[src/rtl/add_share_arb.sv]
// Two-requester arbiter in front of a shared two-stage 32-bit adder pipeline.
// Results carry the owner id and the adder carry-out, zero-extended to 40 bits.
module add_share_arb (
    input  logic        clk,
    input  logic        RST,
    input  logic        req0_valid,
    input  logic [31:0] req0_a,
    input  logic [31:0] req0_b,
    output logic        req0_ready,
    input  logic        req1_valid,
    input  logic [31:0] req1_a,
    input  logic [31:0] req1_b,
    output logic        req1_ready,
    input  logic        prio_mode,
    output logic        res_valid,
    input  logic        res_ready,
    output logic [39:0] res_data,
    output logic        res_id,
    output logic        busy
);
    localparam int DATA_W = 32;
    localparam int RES_W  = 40;

    // Shared adder: plain ripple carry, carry-in tied to zero.
    function automatic logic [DATA_W:0] bit32_rca(input logic [DATA_W-1:0] a,
                                                  input logic [DATA_W-1:0] b);
        logic [DATA_W-1:0] s;
        logic              c;
        c = 1'b0;
        for (int i = 0; i < DATA_W; i++) begin
            s[i] = a[i] ^ b[i] ^ c;
            c    = (a[i] & b[i]) | (c & (a[i] ^ b[i]));
        end
        return {c, s};
    endfunction

    logic                     vld_p1;
    logic                     id_p1;
    logic signed [DATA_W-1:0] a_p1;
    logic signed [DATA_W-1:0] b_p1;
    logic                     vld_p2;
    logic                     id_p2;
    logic [RES_W-1:0]         data_p2;
    logic                     last_grant;
    logic                     s1_free;
    logic                     s2_free;
    logic                     gnt0;
    logic                     gnt1;
    logic                     xfer;
    logic [DATA_W:0]          sum_p1;

    assign s2_free = !vld_p2 | res_ready;
    assign s1_free = !vld_p1 | s2_free;

    always_comb begin
        gnt0 = 1'b0;
        gnt1 = 1'b0;
        if (!RST && s1_free) begin
            if (prio_mode) begin
                if (req0_valid)      gnt0 = 1'b1;
                else if (req1_valid) gnt1 = 1'b1;
            end else if (req0_valid && req1_valid) begin
                // Alternate on contention: whoever did not win last time wins now.
                if (last_grant) gnt0 = 1'b1;
                else            gnt1 = 1'b1;
            end else if (req0_valid) begin
                gnt0 = 1'b1;
            end else if (req1_valid) begin
                gnt1 = 1'b1;
            end
        end
    end

    assign req0_ready = gnt0;
    assign req1_ready = gnt1;
    assign xfer       = gnt0 | gnt1;

    // Stage p1: operand register
    always_ff @(posedge clk) begin
        if (RST) begin
            vld_p1     <= 1'b0;
            last_grant <= 1'b1;
        end else begin
            if (s1_free) vld_p1 <= xfer;
            if (xfer)    last_grant <= gnt1;
        end
    end

    always_ff @(posedge clk) begin
        if (xfer) begin
            id_p1 <= gnt1;
            a_p1  <= gnt1 ? req1_a : req0_a;
            b_p1  <= gnt1 ? req1_b : req0_b;
        end
    end

    assign sum_p1 = bit32_rca(a_p1, b_p1);

    // Stage p2: result register
    always_ff @(posedge clk) begin
        if (RST) begin
            vld_p2  <= 1'b0;
            id_p2   <= 1'b0;
            data_p2 <= '0;
        end else if (s2_free) begin
            vld_p2 <= vld_p1;
            if (vld_p1) begin
                id_p2   <= id_p1;
                data_p2 <= {{(RES_W-DATA_W-1){1'b0}}, sum_p1};
            end
        end
    end

    assign res_valid = vld_p2;
    assign res_data  = data_p2;
    assign res_id    = id_p2;
    assign busy      = vld_p1 | vld_p2;
endmodule
[config.mk]
export PLATFORM = asap7
export DESIGN_NAME = add_share_arb
export DESIGN_NICKNAME = d
export VERILOG_FILES = /design/src/rtl/add_share_arb.sv
export SDC_FILE = /design/constraint.sdc
export NUM_CORES = 1
export LEC_CHECK = 0
export BUFFER_PORTS_ARGS = -buffer_cell BUFx2_ASAP7_75t_R
export CORE_AREA = 1 1 14 14.2
export CORNER = BC
export CTS_BUF_LIST = BUFx2_ASAP7_75t_R
export CTS_CLUSTER_DIAMETER = 40
export DETAILED_ROUTE_END_ITERATION = 10
export DIE_AREA = 0 0 15 15.2
export PLACE_DENSITY = 0.75
export RECOVER_POWER = 25
export SLEW_MARGIN = 40
export SYNTH_ARGS = -nofsm -noshare
export SYNTH_HDL_FRONTEND = slang
export SYNTH_SLANG_ARGS = --single-unit
[constraint.sdc]
# times in ps, capacitances in fF
create_clock -name clk -period 2800 [get_ports clk]
set_input_delay 280 -clock clk [delete_from_list [all_inputs] [get_ports clk]]
set_output_delay 280 -clock clk [all_outputs]
set_load 2 [all_outputs]
==> results of run 1 <==
## cell type report
cell class | instances | area, µm²
clock inverter | 6 | 0.379
timing repair buffer | 175 | 13.0
multi-input combinational | 181 | 26.5
inverter | 135 | 5.90
fill | 840 | 88.6
tap | 96 | 2.80
sequential | 102 | 29.7
clock buffer | 9 | 0.656
tie | 7 | 0.306
## worst register-to-register path, delay by kind of cell, from the launching register on
family	cells	stage delay (ps)
fa+ha+maj	31	538
buf+inv	30	360
flops	1	50
simple gates	2	30
compound gates	1	21
## synthesized netlist by cell type
master,instances
INVx1,135
DFFHQNx1,102
OA222x2,64
NAND2x1,34
OA211x2,34
FAx1,31
BUFx2,22
BUFx3,9
BUFx6f,7
NOR2x1,4
OA21x2,3
AO21x1,2
NAND3x1,2
OR3x1,2
AND3x1,1
NOR3x2,1
OAI21x1,1
OR2x2,1
TIELOx1,1
XOR2x2,1
## report_power, final
part | internal [mW] | switching [mW]
combinational | 0.0217 | 0.0228
sequential | 0.0645 | 0.00232
clock | 0.00527 | 0.0181
## flip-flops by register name, indices dropped and copies added (netlist names)
register / count
res_valid: 1
a_p1: 32
vld_p1: 1
res_id: 1
b_p1: 32
id_p1: 1
last_grant: 1
res_data: 33
## worst paths after layout
path / start / to / depth (start not counted)
worst max-delay path: b_p1[0] / res_data[31] / 64
worst min-delay path: id_p1 / id_p1 / 1
worst min register to register: id_p1 / id_p1 / 1
worst max register to register: b_p1[0] / res_data[31] / 64
## logic make-up (layout without fill, tap and decap cells)
logic type,count (synthesis),after routing
buffers and inverters,173,325
AO/OA/AOI/OAI,104,104
flip-flops,102,102
AND/OR/NAND/NOR,45,45
adder cells (fa/ha/maj),31,31
other,1,7
XOR/XNOR,1,1
## per-layer routing
metal / vias up / track usage (%) / wire length, µm
M1: 1773 / - / -
M2: 2410 / 16.6 / 495
M3: 329 / 13.7 / 607
M4: 100 / 3.23 / 163
M5: 0 / 3.75 / 104
M6: 0 / 0 / 0
M7: - / 0 / 0
## metrics by stage
| step | setup WS, ps | total power, mW | std cells | util [%] |
|---|---|---|---|---|
| after floorplan | 1835 | 0.105 | 463 | - |
| after global placement | 1793 | 0.113 | 694 | 46.4 |
| after detailed placement | 1787 | 0.114 | 696 | 46.8 |
| after CTS | 1783 | 0.136 | 711 | 47.4 |
| after global routing | 1723 | 0.139 | 711 | 47.2 |
| final | 1793 | 0.135 | 711 | 47.2 |
==> results.md, run 1 <==
- The flow ran to the end, and the final reports show no timing, DRC or antenna violations.
- The kind of critical path is flip-flop to flip-flop.
- The highest net fanout along the worst path is 3.
- The worst path needs 1007 ps of the cycle, external delays included.
- The synthesized flop and latch total is 102.
- Of the post-synthesis cell area, the dominant cell type holds 45.3%.
- The starting utilization of the core area is between 30% and 40%.
- Among the stages of the critical path, the cell type that occurs most often is FAx1.
- The family with the most delay on the worst path is adder cells.
- The number of global-route vias before repair is roughly 4700.
- Detailed placement finished with a half-perimeter wire length of between 1 and 1.5 mm.
- In this run the clock root is driven by a BUFx2.
- The number of antenna diodes is 0.
- Summing every instance area after synthesis gives between 60 and 70 µm².
- The critical path launch point type is a flip-flop.
- The remaining number of nets flagged by the antenna check after routing is 0.
- The peak supply drop is ~350 µV.
- The via-per-instance ratio is 6.49.
- The starting DRC count in detailed routing is about 120.
- The final route contains around 4600 vias.
- After global routing the overflow that remains totals 0.
- The total clock buffers created by CTS is 9.
- The routed length per instance is between 1.5 and 2 µm.
- The maximum clock frequency is about 0.99 GHz.
- In this run the tool buffered the top-level ports with 171 buffer cells.
- Summed over all layers, the routed wires come to roughly 1.4 mm.
- The worst relative slew slack is 44.6%.
- The post-cts repair resize count is 0.
- The sequential cell area fraction in the yosys report is 45.3%.
- Final hold analysis gives a worst-case slack of between 30 and 40 ps.
- The area of the core region is 168 µm².
- Compared with the post-synthesis result, the final layout area differs by 20.9%.
- The total count of hold-check failures in the final report is 0.
- The number of buffers and inverters on the critical path is 30.
- The clock net in this run drives a total of between 100 and 150 sinks.
- After detailed routing, the number of remaining DRC violations is 0.
- The clock edge transition at the registers on the reported setup and hold paths is 34 ps.
- The distinct cell type count of the synthesized netlist is 20.
- The die outline area is roughly 230 µm².
- The setup violation total in the final timing report is 0.
- The post-layout net count is 776.
- After Yosys synthesis, XOR and XNOR cells account for less than 1% of the synthesized area.
- Routability-driven placement finished with a final weighted congestion of around 0.55.
- The static leakage is about 43 nW.
- Synthesis handed over a netlist of 457 instances.
- In the layout the commonest cells are BUFx2, INVx1, DFFHQNx1.
- The insertion delay to the later sink of the worst-skew pair is approximately 52 ps.
- The path class of the lowest-slack min-delay path is flip-flop to flip-flop.
- In the final layout, the share of cells above drive strength 1 is 47.8%.
- The library cell contributing the largest single delay on the critical path is DFFHQNx1.
- The library cell used most frequently in the layout, excluding fill and tap cells, is BUFx2.
- The hold buffer count at CTS is 0.
- For this run, the number of Yosys warnings is 1.
- Setup repair after global routing left no endpoint under its margin.
- The final instance area is 79.3 µm².
- The data arrival time at the worst-slack endpoint is 1049 ps.
- The synthesized-area fraction occupied by adder cells is under 10%.
- Entering global routing, the biggest net connects 68 pins.
- The reg-to-reg setup timing slack is about 1800 ps.
- The portion of the clock cycle consumed by the worst path in the final layout is a little over a third.
- The total setup buffers inserted after CTS is 0.
- Global routing used 7.55% of the available tracks.
- The synthesized netlist devotes ~6.5% of its cell area to simple gates.
- The total placed instance area is 78.6 µm².
- The worst-case clock skew is about 5.8 ps.
- The clock tree from TritonCTS is done.
- The final-report max-slew violation count was 0.
- The combinational family with the most area after synthesis is compound AO/OA/AOI/OAI gates.
- The ratio of total power to cell area is ~1700 nW/µm².
- The average cell area after synthesis is roughly 0.14 µm².
- The element type at the critical path end is a flip-flop.
- The reported max-cap violation count is 0.
- After floorplanning, the core was divided into between 40 and 50 placement rows.
- The die height is between 15 and 20 µm.
- By area the synthesized netlist is led by DFFHQNx1, OA222x2, FAx1, INVx1, OA211x2.
- The slew at the pin closest to its max-slew limit is around 180 ps.
- The peak per-stage delay on the critical path is 50 ps.
- The top-level port count is 179.
- After routing, the total negative slack on setup checks comes to 0 ps.
- The floorplan step set the die width to 15 µm.
- The CTS H-tree depth is 3.
- The first global-routing pass estimated 2.22 mm of wire.
- The compound-cell area share of the yosys netlist is 24.0%.
- The worst path required time is around 2800 ps.
- The longest clock path from root to sink contains 2 buffers.
- For this run, the detailed router's first-pass iteration total came to 4.
- DFFHQNx1 takes more of the synthesized area than any other cell.
Power figures use the tool's default switching activity.
==> inputs of run 2 (changes only) <==
- clock period: 2800 -> 1000 ps (I/O delays scaled with it)
==> results.md, run 2 (same netlist as run 1, synthesis figures left out) <==
- The routed design has around 1.4 mm of wire.
- In this run, post-CTS repair resized a total of 0 instances.
- The number of global-route vias before repair is 4748.
- The clock reaches the later pin of the worst-skew pair after between 50 and 60 ps.
- The kind of critical path is flip-flop to flip-flop.
- The number of instances in the placed design is 698.
- Dividing the detail-routed via count by the number of cells gives roughly 6.5.
- Combinational logic burns 33.4% of the power.
- The first-pass GRT wire length is between 2 and 2.5 mm.
- CTS built an H-tree with a depth of 3.
- The startpoint identified for the worst hold timing path is id_p1.
- In the post-route analysis, the smallest setup slack over all paths is -14.0 ps.
- Counting the fill cells in the layout gives between 800 and 900.
- The total setup buffers inserted after CTS is 0.
- The endpoint with the worst hold slack is id_p1.
- In this run the horizontal extent of the chip is approximately 15 µm.
- The worst flop-to-flop path startpoint is b_p1[0].
- The clock tree from TritonCTS is done.
- Relative to the synthesized area, the layout overhead comes to 21.5%.
- Setup repair after global routing could not meet its margin everywhere.
- After the last flow step, the layout net total stands at about 800.
- In the routed design, unresolved DRC markers number 0.
- The slew at the pin closest to its max-slew limit is between 150 and 200 ps.
- The finished layout holds 713 standard cells, fillers aside.
- The internal power contribution is about 0.26 mW.
- The repair_antennas step left the layout with diodes totalling 0.
- The post-layout total power is about 0.38 mW.
- In this run the remaining antenna-violating nets after routing total 0.
- The run finished, with violations left.
- The peak supply drop is ~940 µV.
- The die covers roughly 230 µm².
- The floorplan has 48 rows.
- The ratio of cells with drive above 1 in the final layout is 48.0%.
- The worst path required time is around 1000 ps.
- The checks that failed: negative setup slack.
- Summed over all layers, the global routing overflow is 0.
- The worst relative slew slack is 45.1%.
- The final-report max-slew violation count is 0.
- In the layout the commonest cells are BUFx2, INVx1, DFFHQNx1.
- The data arrival time at the worst-slack endpoint is 1055 ps.
- For this block, the initial DRC count from the detailed router was roughly 140.
- The worst setup path is launched from a flip-flop.
- The tightest min-delay check is of the flip-flop to flip-flop type.
- The detailed placer's ending HPWL is 1.07 mm.
- The static leakage is roughly 43 nW.
- For this run, the share of the core covered by cells in the final layout is between 40% and 50%.
- Buffers inserted during clock tree synthesis total 9.
- The number of flip-flops in the largest register is 33.
- The worst-case clock skew is 4.93 ps.
- Clock-pin slew was measured on the worst setup and hold paths at 36 ps.
- In this run the standard cell core region covers between 150 and 200 µm².
- The starting utilization of the core area is between 30% and 40%.
- The cell chosen for the clock root is BUFx2.
- For this run, the detailed router's first-pass iteration total came to 6.
- The reg-to-reg setup timing slack is -14 ps.
- Input and output buffers added on the ports amount to 171.
- The library cell contributing the largest single delay on the critical path is DFFHQNx1.
- The largest single stage delay on the critical path is roughly 46 ps.
- In this run the power spent charging and discharging nets is 0.121 mW.
- The overall global routing resource usage is 7.60%.
- The routed length per instance is 1.93 µm.
- The largest net degree at the start of global routing is 68.
- The total count of hold-check failures in the final report is 0.
- By instance count, the cell type seen most on the critical path is FAx1.
- Across the run, the number of max-cap violations was 0.
- The post-layout minimum cycle time is between 1000 and 1500 ps.
- Counting instances, the worst hold path has a depth of 1.
- CTS saw roughly 100 sinks.
- The maximum clock frequency is 0.986 GHz.
- The element type at the critical path end is a flip-flop.
- The ratio of total power to cell area is roughly 4700 nW/µm².
- The hold buffer count at CTS is 0.
- The setup violation total in the final timing report is 1.
- The global placer's final weighted congestion is between 0.5 and 0.6.
- Along the worst path, the maximum fanout reaches 2.
- In this run switching power makes up between 30% and 40% of total power.
- After layout, the worst path uses 101% of the clock period.
- The detailed router placed between 4000 and 5000 vias in this run.
- The library cell used most frequently in the layout, excluding fill and tap cells, is BUFx2.
- The top-level port count is between 150 and 200.
- The share of total power in sequential cells is ~49%.
- The worst setup path startpoint is b_p1[0].
- The die is approximately 15 µm tall.
- The maximum count of clock buffers along a single path is 2.
- The endpoint identified for the worst register-to-register timing path is res_data[31].
- Counting cells, the worst reg-to-reg path comes to 64.
- Of the total power, the clock network draws between 10% and 20%.
-- run 2: cell types whose count changed in the layout (fill, tap and decap cells not counted) --
cell     previous run  this run
BUFx2             182       181
BUFx3               1         3
BUFx16f             1         2
-- run 2: worst max-delay path by stage --
stage | endpoint | slack, ps
floorplan | res_data[31] | 35
finish | res_data[31] | -14
global placement | res_data[31] | -2
detailed placement | res_data[31] | -17
global route | res_data[31] | -89
CTS | res_data[31] | -26
-- run 2: worst max-delay path, delay by kind of cell, from the launching register on --
| family | cells | cell delay (ps) |
|---|---|---|
| adder cells (fa/ha/maj) | 31 | 541 |
| AO/OA/AOI/OAI | 1 | 20 |
| buffers and inverters | 30 | 363 |
| flip-flops | 1 | 46 |
| AND/OR/NAND/NOR | 2 | 27 |
-- run 2: stage by stage --
stage               TNS [ps]  area [µm²]  hold slack [ps]  worst slack (ps)
finish                 -14.0        79.8             37.9             -14.0
CTS                    -30.3        79.8             38.1             -26.3
global placement       -2.18        78.2             36.3             -2.18
floorplan                  0        65.9             35.5              35.3
global route            -231        79.8             40.0             -88.8
detailed placement     -16.8        78.8             36.5             -16.8
-- run 2: layout make-up --
type	instances	area, µm²	share of cell area, %
clock inverters	6	0.379	0.475
repair buffers	177	13.4	16.9
clock buffers	9	0.656	0.823
inverters	135	5.90	7.40
well taps	96	2.80	3.51
tie cells	7	0.306	0.384
multi-input cells	181	26.5	33.3
flip-flops and latches	102	29.7	37.3
-- run 2: metal layers --
| metal | vias up | global-route usage [%] | wire [µm] | part of all wire [%] |
|---|---|---|---|---|
| M5 | 0 | 3.86 | 100 | 7.3 |
| M7 | - | 0 | 0 | 0 |
| M4 | 105 | 3.07 | 170 | 12 |
| M2 | 2403 | 15.9 | 478 | 35 |
| M6 | 0 | 0 | 0 | 0 |
| M3 | 343 | 14.6 | 627 | 46 |
| M1 | 1778 | - | - | - |
-- run 2: power groups by stage --
stage,clock network [mW],registers (mW),logic (mW)
after detailed placement,0,0.193,0.127
after floorplan,0,0.192,0.103
final,0.0649,0.187,0.126
after CTS,0.0661,0.187,0.127
after global routing,0.0704,0.188,0.133
after global placement,0,0.192,0.124
==> inputs of run 3 (changes only) <==
- clock period: 1000 -> 1050 ps (I/O delays scaled with it)
==> results.md, run 3 (same netlist as run 1, synthesis figures left out) <==
- The worst setup path startpoint is b_p1[0].
- The via-per-instance ratio is about 6.5.
- The post-route netlist has 47.9% of its cells at a drive strength greater than 1.
- The total count of hold-check failures in the final report is 0.
- During placement, the flow inserted port buffers numbering between 150 and 200.
- The number of antenna diodes is 0.
- The largest net degree at the start of global routing is 68.
- The worst register-to-register path ends at res_data[31].
- The number of placed instances, taps included, is ~700.
- The peak per-stage delay on the critical path is roughly 49 ps.
- The worst relative slew slack is between 40% and 50%.
- On the critical path the largest part of the delay comes from adder cells.
- The sum of M4 wire segment lengths after detailed routing is roughly 160 µm.
- The clock edge transition at the registers on the reported setup and hold paths is roughly 34 ps.
- In this run the static leakage power is ~43 nW.
- The detailed placer's ending HPWL is 1.06 mm.
- The total overflow left after global routing is 0.
- Summed over all layers, the routed wires come to roughly 1.4 mm.
- Setup violations remaining at the end of the flow were counted as 0.
- The final-report max-slew violation count is 0.
- After clock tree synthesis, the setup repair step added 0 buffers.
- After the last flow step, the layout net total stands at 778.
- The remaining number of nets flagged by the antenna check after routing is 0.
- The area overhead of the layout relative to synthesis is 21.4%.
- The run finished with clean final reports.
- The number of rows in the core area is between 40 and 50.
- The worst hold path begins at id_p1.
- The sum of M3 wire segment lengths after detailed routing is between 600 and 700 µm.
- Among the stages of the critical path, the cell type that occurs most often is FAx1.
- The area of the core region is between 150 and 200 µm².
- The highest metal layer used by the detailed router is M5.
- The worst hold-check slack is 37.9 ps.
- Dividing the final minimum period by the clock period gives 96.4%.
- Gates resized during post-CTS repair numbered 0.
- The number of global-route vias before repair is 4684.
- Counting every sink on the clock net gives just over 100.
- Setup repair after global routing could not meet its margin everywhere.
- Derived from the worst setup path, the maximum achievable clock frequency is 0.988 GHz.
- For hold timing, the worst endpoint is id_p1.
- The number of flip-flops in the largest register is 33.
- The overall global routing resource usage is approximately 7.6%.
- The die is ~15 µm wide.
- The highest net fanout along the worst path is 3.
- The reported max-cap violation count is 0.
- The worst flop-to-flop path startpoint is b_p1[0].
- The slew at the pin closest to its max-slew limit is 179 ps.
- The insertion delay to the later sink of the worst-skew pair is roughly 52 ps.
- STA puts the critical path data arrival time at between 1000 and 1500 ps.
- The library cell contributing the largest single delay on the critical path is DFFHQNx1.
- In the routed design, unresolved DRC markers number 0.
- The top-level port count is 179.
- The peak supply drop is around 900 µV.
- The routed length per instance is around 1.9 µm.
- The count of placed standard cells in the final layout, fillers left out is 714.
- After detailed routing, the wire length on M2 is 483 µm.
- Subtracting the final worst setup slack from the clock period gives a little over 1000 ps.
- The hold buffer count at CTS is 0.
- Counting buffers and inverters, the worst setup path is 64 cells deep.
- For this design the ratio of total power to cell area is 4530 nW/µm².
- CTS placed an instance of BUFx2 at the clock tree root.
- The filler cells instantiated in the layout total a little over 800.
- The total clock buffers created by CTS is 9.
- The final route contains ~4600 vias.
- The pre-antenna-repair detailed-routing pass consisted of 4 iterations.
- The worst setup path is launched from a flip-flop.
- In this run the vertical extent of the chip is approximately 15 µm.
- The CTS H-tree depth is 3.
- The library cell used most frequently in the layout, excluding fill and tap cells, is BUFx2.
- The worst register-to-register path has a setup slack of around 38 ps.
- The global placer's final weighted congestion is 0.551.
- The count of cells along the worst register-to-register path is 64.
- The kind of critical path is flip-flop to flip-flop.
- The worst path required time is between 1000 and 1500 ps.
- Total power for the finished layout comes to between 0.3 and 0.4 mW.
- The worst-case clock skew is between 6 and 7 ps.
- The clock tree from TritonCTS is done.
- The element type at the critical path end is a flip-flop.
- After the first detailed-routing iteration, the DRC count stood at approximately 140.
- The cell depth of the worst hold path is 1.
- The first global-routing pass estimated 2.22 mm of wire.
- Leaving out fill and tap cells, the most frequent cells in the layout are BUFx2, INVx1, DFFHQNx1.
- Together, buffers and inverters on the worst path number 30.
- The maximum count of clock buffers along a single path is 2.
- The die covers approximately 230 µm².
- The starting utilization of the core area is 39.1%.
- The tightest min-delay check is of the flip-flop to flip-flop type.
-- run 3: worst max-delay path by stage --
stage                         endpoint  slack, ps
after floorplan           res_data[31]         85
after global placement    res_data[31]         42
after detailed placement  res_data[31]         30
after CTS                 res_data[31]         27
after global routing      res_data[31]        -29
final                     res_data[31]         38
-- run 3: per-layer routing --
metal	GRT usage [%]	up-vias
M7	0	-
M6	0	0
M5	3.93	0
M4	2.97	100
M3	14.3	344
M2	16.3	2386
M1	-	1780
-- run 3: report_power, final --
part           total, mW  internal [mW]  leakage (nW)  switching (mW)
registers          0.178          0.172          15.4         0.00600
clock network     0.0624         0.0142         0.636          0.0482
logic              0.120         0.0589          27.4          0.0613
-- run 3: final cells by class --
class	count	area, µm²	share of cell area [%]
clock buffers	9	0.656	0.823
clock inverters	7	0.423	0.531
inverters	135	5.90	7.41
multi-input cells	181	26.4	33.1
flip-flops and latches	102	29.7	37.3
well taps	96	2.80	3.51
tie cells	7	0.306	0.384
repair buffers	177	13.4	16.9
-- run 3: metrics by stage --
step	cell area [µm²]	TNS (ps)	worst slack, ps	utilization [%]
2_1_floorplan	65.9	0	85.3	-
4_1_cts	79.7	0	26.9	47.5
3_5_place_dp	78.6	0	30.3	46.8
3_3_place_gp	78.0	0	41.8	46.4
6_report	79.7	0	37.9	47.4
5_1_grt	79.7	-31.4	-29.0	47.4
